`src/rtl/looper_pkg.sv`:
```
// Shared definitions for the memory-dump path: FSM encodings, default widths and
// the SPART command byte that triggers a dump.
package looper_pkg;

    localparam int         DUMP_ADDR_W    = 14;
    localparam logic [7:0] SPART_CMD_DUMP = 8'h44;

    typedef enum logic [3:0] {
        DUMP_IDLE  = 4'd0,
        DUMP_ARB   = 4'd1,
        DUMP_LOAD  = 4'd2,
        DUMP_WAIT  = 4'd3,
        DUMP_LATCH = 4'd4,
        DUMP_SEND  = 4'd5,
        DUMP_NEXT  = 4'd6,
        DUMP_DONE  = 4'd7
    } dump_state_e;

endpackage

```
`src/rtl/dump_byte_ser.sv`:
```
// Word-to-byte serializer: presents a captured word MSB byte first on a
// valid/ready byte interface and flags acceptance of the final byte.
module dump_byte_ser
    import looper_pkg::*;
#(
    parameter int DATA_W = 32
) (
    input  logic              clk,
    input  logic              rst,
    input  logic              load,
    input  logic              clear,
    input  logic [DATA_W-1:0] din,
    input  logic              tx_ready,
    output logic [7:0]        tx_data,
    output logic              tx_valid,
    output logic              last_byte,
    output logic              last_acc
);

    localparam int NBYTES = DATA_W / 8;
    localparam int BI_W   = (NBYTES > 1) ? $clog2(NBYTES) : 1;

    logic [DATA_W-1:0] word_q;
    logic [BI_W-1:0]   byte_idx;

    // The word shifts left on every accepted byte so the outgoing byte is always the top slice.
    always_ff @(posedge clk) begin
        if (rst) begin
            word_q   <= '0;
            byte_idx <= '0;
            tx_valid <= 1'b0;
        end else if (clear) begin
            byte_idx <= '0;
            tx_valid <= 1'b0;
        end else if (load) begin
            word_q   <= din;
            byte_idx <= '0;
            tx_valid <= 1'b1;
        end else if (tx_valid && tx_ready) begin
            if (last_byte) begin
                tx_valid <= 1'b0;
            end else begin
                byte_idx <= byte_idx + 1'b1;
                word_q   <= word_q << 8;
            end
        end
    end

    assign tx_data   = word_q[DATA_W-1 -: 8];
    assign last_byte = (byte_idx == BI_W'(NBYTES - 1));
    assign last_acc  = tx_valid && tx_ready && last_byte;

endmodule

```
`src/rtl/mem_dump_seq.sv`:
```
// Streams an inclusive word range of RAM port B to the SPART transmitter,
// owning port B through a req/gnt handshake for the whole dump.
module mem_dump_seq
    import looper_pkg::*;
#(
    parameter int ADDR_W = DUMP_ADDR_W,
    parameter int DATA_W = 32,
    parameter int RD_LAT = 1
) (
    input  logic              clk,
    input  logic              rst,
    input  logic              start,
    input  logic              abort,
    input  logic [ADDR_W-1:0] start_addr,
    input  logic [ADDR_W-1:0] stop_addr,
    output logic              mem_req,
    input  logic              mem_gnt,
    output logic [ADDR_W-1:0] mem_addrb,
    output logic              mem_enb,
    output logic              mem_web,
    input  logic [DATA_W-1:0] mem_doutb,
    output logic [7:0]        tx_data,
    output logic              tx_valid,
    input  logic              tx_ready,
    output logic              busy,
    output logic              done,
    output logic              range_err,
    output logic [3:0]        state
);

    dump_state_e       state_q;
    logic [ADDR_W-1:0] cur_addr;
    logic [ADDR_W-1:0] stop_q;
    logic [1:0]        wait_cnt;
    logic              ser_load;
    logic              ser_clear;
    logic              last_byte;
    logic              last_acc;

    assign ser_load  = (state_q == DUMP_LATCH);
    assign ser_clear = abort && (state_q != DUMP_IDLE);
    assign mem_web   = 1'b0;
    assign state     = state_q;

    dump_byte_ser #(
        .DATA_W (DATA_W)
    ) u_ser (
        .clk       (clk),
        .rst       (rst),
        .load      (ser_load),
        .clear     (ser_clear),
        .din       (mem_doutb),
        .tx_ready  (tx_ready),
        .tx_data   (tx_data),
        .tx_valid  (tx_valid),
        .last_byte (last_byte),
        .last_acc  (last_acc)
    );

    always_ff @(posedge clk) begin
        if (rst) begin
            state_q   <= DUMP_IDLE;
            cur_addr  <= '0;
            stop_q    <= '0;
            wait_cnt  <= '0;
            mem_req   <= 1'b0;
            mem_enb   <= 1'b0;
            mem_addrb <= '0;
            busy      <= 1'b0;
            done      <= 1'b0;
            range_err <= 1'b0;
        end else begin
            done      <= 1'b0;
            range_err <= 1'b0;
            mem_enb   <= 1'b0;
            if (abort && state_q != DUMP_IDLE) begin
                state_q <= DUMP_IDLE;
                mem_req <= 1'b0;
                busy    <= 1'b0;
            end else begin
                case (state_q)
                    DUMP_IDLE: begin
                        if (start) begin
                            if (stop_addr >= start_addr) begin
                                cur_addr <= start_addr;
                                stop_q   <= stop_addr;
                                busy     <= 1'b1;
                                mem_req  <= 1'b1;
                                state_q  <= DUMP_ARB;
                            end else begin
                                range_err <= 1'b1;
                            end
                        end
                    end
                    DUMP_ARB: begin
                        if (mem_gnt) begin
                            mem_addrb <= cur_addr;
                            mem_enb   <= 1'b1;
                            state_q   <= DUMP_LOAD;
                        end
                    end
                    DUMP_LOAD: begin
                        wait_cnt <= '0;
                        state_q  <= (RD_LAT == 1) ? DUMP_LATCH : DUMP_WAIT;
                    end
                    DUMP_WAIT: begin
                        if (wait_cnt == 2'(RD_LAT - 2)) begin
                            state_q <= DUMP_LATCH;
                        end else begin
                            wait_cnt <= wait_cnt + 1'b1;
                        end
                    end
                    DUMP_LATCH: state_q <= DUMP_SEND;
                    DUMP_SEND: begin
                        if (last_acc) begin
                            state_q <= DUMP_NEXT;
                        end
                    end
                    // Compare before increment so a range ending at the top address never wraps.
                    DUMP_NEXT: begin
                        if (cur_addr == stop_q) begin
                            mem_req <= 1'b0;
                            busy    <= 1'b0;
                            done    <= 1'b1;
                            state_q <= DUMP_DONE;
                        end else if (mem_gnt) begin
                            cur_addr  <= cur_addr + 1'b1;
                            mem_addrb <= cur_addr + 1'b1;
                            mem_enb   <= 1'b1;
                            state_q   <= DUMP_LOAD;
                        end
                    end
                    DUMP_DONE: state_q <= DUMP_IDLE;
                    default:   state_q <= DUMP_IDLE;
                endcase
            end
        end
    end

endmodule

```
`config.mk`:
```
export PLATFORM = asap7
export DESIGN_NAME = mem_dump_seq
export DESIGN_NICKNAME = d
export VERILOG_FILES = /design/src/rtl/looper_pkg.sv /design/src/rtl/dump_byte_ser.sv /design/src/rtl/mem_dump_seq.sv
export SDC_FILE = /design/constraint.sdc
export NUM_CORES = 1
export LEC_CHECK = 0
export BUFFER_PORTS_ARGS = -buffer_cell BUFx2_ASAP7_75t_R
export CAP_MARGIN = 20
export CORE_ASPECT_RATIO = 0.8
export CORE_MARGIN = 1
export CORE_UTILIZATION = 35
export CORNER = TC
export DETAILED_ROUTE_END_ITERATION = 6
export HOLD_SLACK_MARGIN = 12.0
export PLACE_DENSITY_LB_ADDON = 0.08
export SLEW_MARGIN = 20
export SYNTH_ARGS = -nofsm -noshare
export SYNTH_HDL_FRONTEND = slang
export SYNTH_SLANG_ARGS = --single-unit
```
`constraint.sdc`:
```
# times in ps, capacitances in fF
create_clock -name clk -period 740 [get_ports clk]
set_input_delay 37 -clock clk [delete_from_list [all_inputs] [get_ports clk]]
set_output_delay 37 -clock clk [all_outputs]
set_load 0.5 [all_outputs]
```
==> results of run 1 <==
[Yosys cell counts (2+ instances only)]
library cell / count / area, sq um
OR2x2: 9 / 0.787
XNOR2x2: 20 / 3.21
OA21x2: 9 / 0.919
XOR2x2: 10 / 1.60
AND2x2: 19 / 1.66
OAI21x1: 7 / 0.816
OR4x1: 6 / 0.612
OR3x1: 18 / 1.57
NOR2x1: 8 / 0.700
AOI211x1: 38 / 6.65
AO221x1: 4 / 0.583
OAI22x1: 3 / 0.437
DFFHQNx1: 86 / 25.1
BUFx6f: 2 / 0.292
BUFx2: 52 / 3.79
AO21x1: 30 / 2.62
OA211x2: 55 / 6.42
AND4x1: 8 / 0.816
INVx1: 82 / 3.59
BUFx3: 3 / 0.262
AND3x1: 23 / 2.01
AO22x1: 7 / 0.919
NAND2x1: 55 / 4.81
OR5x1: 2 / 0.233
AOI21x1: 12 / 1.40
AO32x1: 9 / 1.05
[critical path, stage by stage (launching register included)]
cell and delay, ps:
DFFHQNx1 84, XOR2x1 38, OR4x1 40, OR4x1 42, OR4x2 59, OA211x2 70
NAND2x2 55, OA221x2 33
[layout make-up]
| cell class | count | area (sq um) |
|---|---|---|
| inverter | 82 | 3.59 |
| timing repair buffer | 153 | 11.3 |
| fill | 1101 | 124 |
| tap | 96 | 2.80 |
| sequential | 86 | 25.1 |
| tie | 2 | 0.0875 |
| clock inverter | 2 | 0.642 |
| multi-input combinational | 364 | 42.0 |
| clock buffer | 14 | 2.32 |
[repair_timing]
action	in CTS	in global routing
hold buffers	47	5
gates resized for setup	0	0
hold endpoints to repair	45	5
[where the power goes]
group	total, mW	switching, mW	internal [mW]
clock network	0.117	0.0521	0.0644
registers	0.213	0.0311	0.182
logic	0.198	0.0954	0.102
[path summary, 6_finish.rpt]
path / slack, ps / cells past startpoint / start / end
hold reg to reg: 57 / 1 / u_ser.word_q[17] / u_ser.word_q[17]
setup reg to reg: 302 / 7 / cur_addr[6] / cur_addr[0]
hold / removal: 17 / 4 / tx_ready / u_ser.byte_idx[1]
setup / recovery: 302 / 7 / cur_addr[6] / cur_addr[0]
[routing by layer]
layer / GRT usage / routed length (microns)
M2: 0.198 / 831
M3: 0.119 / 672
M4: 0.0258 / 111
M5: 0.0169 / 50
M6: 0 / 0
M7: 0 / 0
[flip-flops by register name, summed over array words and instances, names as in the netlist, 2 cells and up]
register	cells
cur_addr	14
mem_addrb	14
state	3
stop_q	14
u_ser.byte_idx	2
u_ser.word_q	32
wait_cnt	2
[logic make-up after synthesis]
family | Yosys count | share of synthesized area
AOI/OAI and AO/OA | 180 | 0.306
and+or+nand+nor | 152 | 0.186
buffers and inverters | 139 | 0.106
DFF | 86 | 0.334
xor gates and xnor gates | 31 | 0.0664
adders and majority gates | 1 | 0.00175
other | 1 | 0.000583
[stage by stage]
stage	setup WS, ps	total power, mW
6_report	302	0.527
5_1_grt	289	0.547
4_1_cts	284	0.529
3_5_place_dp	283	0.412
3_3_place_gp	288	0.410
2_1_floorplan	360	0.388
==> run_results.csv, run 1 <==
group,metric,value,unit
status,status,"finished, final reports clean",
finish,area_growth_syn_to_layout,17.0,%
route,vias,5587,
timing,hold_slack,16.8,ps
clock_tree,cts_tree,"done",
timing,worstMarginPinSlew,227,ps
finish,finalInstanceArea,87.8,sq um
worst_setup_path,crit_type,"register to register",
die,coreArea,211,sq um
finish,mostFrequentLayoutCell,"BUFx2",
clock_tree,clockBufferDepth,2,
timing,finalHoldViolations,0,
timing,rsz0062_at_grt,"false",
route,drt-pass1-iter-count,4,
power,p_per_area,6010,nW/um^2
placed_design,place_area,80.9,sq um
worst_setup_path,start_kind,"register",
power,p_leak,76.5,nW
clock_tree,cts_root_buffer,"BUFx4",
route,final_antenna_net_count,0,
clock_tree,clkLatencyLatePin,67,ps
placed_design,gp_congestion,0.550,
global_route,grt_max_degree,61,
finish,fin_util,0.415,
route,drc,0,
route,avgRoutedWirePerCell,2.09,microns
hold_path,hold_path_class,"primary input to register",
route,wl,1.67,mm
die,dieArea,277,sq um
finish,final_cell_mix,"BUFx2, DFFHQNx1, INVx1",
timing,relSlewSlack,0.290,
clock_tree,postCtsSetupBuffers,0,
die,rows,48,
synthesis,syn_avg_cell_area,0.127,sq um
timing,finalSetupViolCount,0,
timing,fin_skew,5.28,ps
synthesis,postSynthCellCount,590,
worst_setup_path,cp_max_fo,15,
finish,final_nets,764,
timing,min_period,438,ps
synthesis,synth_flop_cell,"DFFHQNx1",
finish,drive_gt1_frac,0.425,
timing,fmax,2280,MHz
worst_setup_path,cp-end-kind,"register",
die,chipWidth,18.4,microns
placed_design,dpl.hpwl,1.21,mm
synthesis,synthArstFlopShare,0,
die,io-pin-count,99,
global_route,grt_util_all_layers,0.0731,
placed_design,io_buffers,96,
synthesis,synth.distinct_cells,39,
run,max_cap_viol_count,0,
global_route,grt_pass1_vias,5270,
die,die_h,15.1,microns
power,ir_drop,1.79,mV
global_route,gr-total-overflow,0,
global_route,grt_pass1_wl,2.62,mm
finish,diodes,0,
synthesis,seq_area_frac_synth,0.334,
timing,report.final.slew_viol_count,0,
route,first_iter_violations,135,
clock_tree,clkTransAtPathRegs,27,ps
synthesis,synth-seq-cells,86,
clock_tree,cts.sinks,86,
clock_tree,cts_max_level,3,
synthesis,yosysWarnings,1,
worst_setup_path,worstPathArrival,492,ps
placed_design,dp.cells,730,
die,start_util,0.355,
synthesis,synth.cell_area,75.0,sq um
timing,tns,0,ps
worst_setup_path,required,794,ps
clock_tree,cts_inserted_buffers,9,
route,via_per_inst,6.99,
finish,instances_no_fill,799,
timing,fin_crit_sh,0.592,
(Power assumes the default switching activity.)
==> run 2: changes to the inputs <==
ABC_AREA = 1   (was not set)
clock period = 390 ps   (was 740 ps; I/O delays follow)
==> run 2 against run 1 <==
First-iteration DRC count is 24% lower. Global-route usage is 0.32 points higher. Count of clock-buffer cells in the layout is 4 lower. Cell count is 19% higher. Design area is 10% higher. Worst setup slack worse by 270 ps. Sequential share of layout area is 2.7 points lower. Combinational power is 7% higher. Clock power is 56% higher. Routed wire length is 4.1% higher. Synthesized area is 2.6% higher. Utilization is 3.7 points higher.
==> run_results.csv, run 2 <==
group,metric,value,unit
die,rows,48,
clock_tree,cts_root_buffer,"BUFx4",
synthesis,synth.distinct_cells,35,
route,first_iter_violations,102,
die,io-pin-count,99,
timing,worstMarginPinSlew,176,ps
power,p_per_area,7240,nW/um^2
clock_tree,cts_max_level,3,
timing,fin_crit_sh,0.919,
die,start_util,0.359,
route,drt-pass1-iter-count,3,
worst_setup_path,cp.depth,10,
clock_tree,clkTransAtPathRegs,32,ps
power,p_leak,87.8,nW
finish,diodes,0,
worst_setup_path,cp-end-kind,"register",
worst_setup_path,path_cells,"NOR2x1 -> NAND3x1 -> NOR3x1 -> NAND3x1 -> OR2x2 -> NAND2x1 -> NOR2x1 -> OAI21x1 -> AOI21x1 -> BUFx2",
synthesis,yosys.cell_count.top_type,"DFFHQNx1",
run,max_cap_viol_count,0,
route,vias,5892,
synthesis,synthTopCellsByCount,"DFFHQNx1, NOR2x1, INVx1",
power,p_total,701,uW
worst_setup_path,slowest_stage,"DFFHQNx1",
synthesis,postSynthCellCount,641,
route,wl,1.74,mm
finish,instances_no_fill,951,
hold_path,whs_path_depth,4,
clock_tree,cts.sinks,86,
placed_design,dpl.hpwl,1.28,mm
timing,report.final.slew_viol_count,0,
worst_setup_path,required,449,ps
placed_design,dpl_worst_slack,51.5,ps
global_route,grt_max_degree,58,
timing,rsz0062_at_grt,"false",
synthesis,seq_area_frac_synth,0.326,
synthesis,synth_flop_cell,"DFFHQNx1",
route,avgRoutedWirePerCell,1.82,microns
worst_setup_path,worstPathArrival,417,ps
synthesis,synthArstFlopShare,0,
synthesis,netlist.area_leader.share,0.326,
hold_path,hold_path_class,"primary input to register",
die,coreArea,214,sq um
timing,relSlewSlack,0.451,
die,die_h,15.3,microns
timing,fin_skew,5.47,ps
finish,final_nets,916,
worst_setup_path,crit_type,"register to register",
timing,tns,0,ps
status,status,"finished, final reports clean",
synthesis,yosysWarnings,1,
worst_setup_path,reg2regPathDepth,10,
timing,fmax,2790,MHz
route,final_antenna_net_count,0,
clock_tree,postCtsSetupBuffers,0,
timing,finalHoldViolations,0,
finish,final_cell_mix,"BUFx2, DFFHQNx1, NOR2x1",
synthesis,synth_top_area_cell,"DFFHQNx1",
global_route,grt_util_all_layers,0.0764,
global_route,gr-total-overflow,0,
synthesis,syn_avg_cell_area,0.120,sq um
synthesis,yosys-top-cells-area,"DFFHQNx1, NOR2x1, NAND2x1",
clock_tree,cts_tree,"done",
worst_setup_path,cp_max_fo,8,
placed_design,dp.cells,806,
clock_tree,clockBufferDepth,2,
clock_tree,cts_inserted_buffers,9,
route,via_per_inst,6.20,
die,chipWidth,18.6,microns
finish,mostFrequentLayoutCell,"BUFx2",
global_route,grt_pass1_wl,2.74,mm
timing,timing.final.ws_setup,31.7,ps
placed_design,gp_congestion,0.559,
die,dieArea,284,sq um
timing,finalSetupViolCount,0,
finish,area_growth_syn_to_layout,25.8,%
hold_path,min_from,"mem_doutb[17]",
finish,drive_gt1_frac,0.439,
worst_setup_path,cp.buffers_inverters,1,
route,drc,0,
synthesis,synth-seq-cells,86,
worst_setup_path,path_delay_family,"simple AND/OR/NAND/NOR gates",
worst_setup_path,max_stage_delay,74,ps
timing,min_period,358,ps
placed_design,io_buffers,96,
finish,top_register,"u_ser.word_q",
clock_tree,clkLatencyLatePin,67,ps
synthesis,synth.cell_area,77.0,sq um
finish,largest_reg_flops,32,
worst_setup_path,reg2reg_from,"cur_addr[0]",
worst_setup_path,start_kind,"register",
worst_setup_path,critical_path.startpoint,"cur_addr[0]",
global_route,grt_pass1_vias,5687,
power,ir_drop,2.22,mV
-- run 2: cell types whose count changed after synthesis, moves of 12 or more --
cell | previous run | this run
NOR2x1 | 8 | 84
BUFx2 | 52 | 34
OR3x1 | 18 | 6
AOI21x1 | 12 | 38
OAI21x1 | 7 | 41
XNOR2x2 | 20 | 4
AO21x1 | 30 | 44
AOI211x1 | 38 | 5
AND3x1 | 23 | 10
AND2x2 | 19 | 32
OA211x2 | 55 | 19
OA21x2 | 9 | 28
-- run 2: metal layers --
layer | wire length, microns | up-vias | track usage
M4 | 128 | 72 | 0.0285
M2 | 825 | 3100 | 0.192
M7 | 0 | - | 0
M3 | 714 | 248 | 0.132
M1 | - | 2472 | -
M6 | 0 | 0 | 0
M5 | 66 | 0 | 0.0232
-- run 2: cells by family (layout without fill, tap and decap cells) --
group	after synthesis	in the layout	share of synthesized area
buf+inv	127	340	0.0909
simple gates	211	211	0.254
flops	86	86	0.326
other cells	1	2	0.000568
xor+xnor	24	24	0.0502
fa+ha+maj	1	1	0.00170
compound gates	191	191	0.277
-- run 2: report_power, final --
| group | switching (mW) | total (mW) | leakage, nW | internal (mW) |
|---|---|---|---|---|
| sequential | 0.0183 | 0.309 | 19.0 | 0.290 |
| combinational | 0.106 | 0.211 | 66.2 | 0.104 |
| clock | 0.105 | 0.182 | 2.52 | 0.0769 |
-- run 2: path summary, 6_finish.rpt --
check	endpoint	slack, ps
setup / recovery	cur_addr[11]	32
hold / removal	u_ser.word_q[17]	15
setup reg to reg	cur_addr[11]	32
hold reg to reg	mem_addrb[3]	53
-- run 2: repair_timing --
action                                 in CTS  in global routing
gates resized for setup                     0                  0
endpoints found under the hold margin      72                  8
hold buffers                              121                  8
-- run 2: final cells by class --
class,count,area [sq um]
clock buffer,10,1.36
clock inverter,6,1.02
fill,1113,117
sequential,86,25.1
tie,2,0.0875
timing repair buffer,238,17.8
tap,96,2.80
inverter,86,3.86
multi-input combinational,427,44.9
-- run 2: through the flow --
| stage | cell area (sq um) | hold slack [ps] | utilization |
|---|---|---|---|
| after floorplan | 77.0 | 23.1 | - |
| after global placement | 85.1 | 46.7 | 0.397 |
| after detailed placement | 85.1 | 47.2 | 0.397 |
| after CTS | 96.3 | 12.7 | 0.449 |
| after global routing | 96.8 | 11.9 | 0.452 |
| final | 96.8 | 15.3 | 0.452 |
-- run 2: worst min-delay path: stages --
cell,delay (ps)
BUFx2,15
BUFx2,17
AO21x1,19
OA211x2,30
==> run 3: changes to the inputs <==
==> constraint.sdc (replaced) <==
# times in ps, capacitances in fF
create_clock -name clk -period 390 [get_ports clk]
set_input_delay 117 -clock clk [delete_from_list [all_inputs] [get_ports clk]]
set_output_delay 117 -clock clk [all_outputs]
set_load 0.5 [all_outputs]
==> run 3 against run 2 <==
Routed wire length decreased by 5.2%. Hold slack better by 37 ps. Sequential cell count unchanged. Die area unchanged. Power decreased by 2.9%. Clock power about the same. Count of clock-buffer cells in the layout is 2 higher. Combinational power fell by 10%. Sequential share of layout area increased by 2.5 points. Critical endpoint is now mem_addrb[11]. Worst setup slack better by 9.6 ps.
==> run_results.csv, run 3 (synthesis results as in run 2) <==
group,metric,value,unit
clock_tree,clkTransAtPathRegs,29,ps
timing,rsz0062_at_grt,"false",
global_route,gr-total-overflow,0,
clock_tree,clkLatencyLatePin,67,ps
die,io-pin-count,99,
global_route,grt_pass1_wl,2.57,mm
global_route,grt_util_all_layers,0.0722,
placed_design,gp_congestion,0.542,
worst_setup_path,cp_max_fo,8,
route,final_antenna_net_count,0,
finish,fin_util,0.413,
clock_tree,cts.sinks,86,
timing,worstMarginPinSlew,165,ps
worst_setup_path,reg2reg_from,"cur_addr[1]",
finish,instances_no_fill,832,
clock_tree,cts_inserted_buffers,9,
worst_setup_path,required,445,ps
route,via_per_inst,6.43,
route,first_iter_violations,113,
placed_design,dp.cells,816,
clock_tree,cts_resized,0,
route,wl,1.65,mm
finish,largest_reg_flops,32,
route,drt-pass1-iter-count,3,
timing,finalSetupViolCount,0,
placed_design,io_buffers,96,
die,dieArea,284,sq um
global_route,grt_max_degree,50,
global_route,grt_pass1_vias,5011,
finish,mostFrequentLayoutCell,"BUFx2",
timing,fin_crit_sh,0.894,
clock_tree,cts_tree,"done",
route,avgRoutedWirePerCell,1.98,microns
die,start_util,0.359,
timing,report.final.slew_viol_count,0,
finish,final_nets,797,
timing,min_period,349,ps
hold_path,hold_path_class,"register to register",
placed_design,dpl.hpwl,1.30,mm
finish,top_register,"u_ser.word_q",
worst_setup_path,start_kind,"register",
worst_setup_path,critical_path.startpoint,"cur_addr[1]",
clock_tree,postCtsSetupBuffers,0,
timing,fin_skew,5.54,ps
timing,finalHoldViolations,0,
finish,finalInstanceArea,88.4,sq um
hold_path,min_from,"mem_addrb[2]",
route,vias,5353,
status,status,"finished, final reports clean",
power,p_per_area,7700,nW/um^2
clock_tree,cts_max_level,3,
worst_setup_path,crit_type,"register to register",
die,rows,48,
placed_design,place_area,86.2,sq um
finish,diodes,0,
worst_setup_path,cp-end-kind,"register",
placed_design,dpl_worst_slack,0.291,ps
finish,final_cell_mix,"BUFx2, DFFHQNx1, NOR2x1",
power,p_leak,80.3,nW
clock_tree,cts_root_buffer,"BUFx4",
route,drc,0,
die,chipWidth,18.6,microns
timing,fmax,2870,MHz
clock_tree,cts_hold_buf,0,
timing,relSlewSlack,0.483,
die,die_h,15.3,microns
power,ir_drop,2.74,mV
run,max_cap_viol_count,0,
worst_setup_path,worstPathArrival,404,ps
finish,area_growth_syn_to_layout,14.8,%
clock_tree,clockBufferDepth,2,
timing,tns,0,ps
timing,timing.final.ws_setup,41.3,ps
finish,drive_gt1_frac,0.348,
die,coreArea,214,sq um
-- run 3: area by class of cell --
type,instances,area (sq um)
Fill cell,1180,126
Multi-Input combinational cell,427,44.9
Sequential cell,86,25.1
Timing Repair Buffer,119,9.48
Inverter,86,3.86
Tap cell,96,2.80
Clock buffer,12,1.59
Clock inverter,4,0.612
Tie cell,2,0.0875
-- run 3: stage by stage --
stage,power (mW),hold slack [ps]
2_1_floorplan,0.467,51.5
3_3_place_gp,0.510,52.9
3_5_place_dp,0.511,53.0
4_1_cts,0.688,52.6
5_1_grt,0.705,54.0
6_report,0.681,52.3
-- run 3: power by group --
group | internal (mW) | leakage, nW | switching (mW)
registers | 0.290 | 19.0 | 0.0184
logic | 0.0893 | 58.7 | 0.100
clock network | 0.0828 | 2.56 | 0.0995
total | 0.462 | 80.3 | 0.218
-- run 3: worst paths after layout --
kind	endpoint	slack (ps)	cells past startpoint
max reg2reg	mem_addrb[11]	41	9
min reg2reg	mem_addrb[2]	52	1
min	mem_addrb[2]	52	1
max	mem_addrb[11]	41	9
-- run 3: routing by layer --
metal  GRT usage  up-vias  wire length, microns
M1             -     2234                     -
M2         0.194     2818                   812
M3         0.113      233                   634
M4        0.0265       68                   128
M5        0.0230        0                    69
M6             0        0                     0
M7             0        -                     0
-- run 3: worst max-delay path, cell delays in order (launching register included) --
cell,delay [ps]
DFFHQNx1,76
NOR2x1,43
NAND3x1,37
NOR3x1,29
NAND3x1,50
OR2x2,38
NAND2x1,10
NOR2x1,18
OAI21x1,16
AOI21x1,16
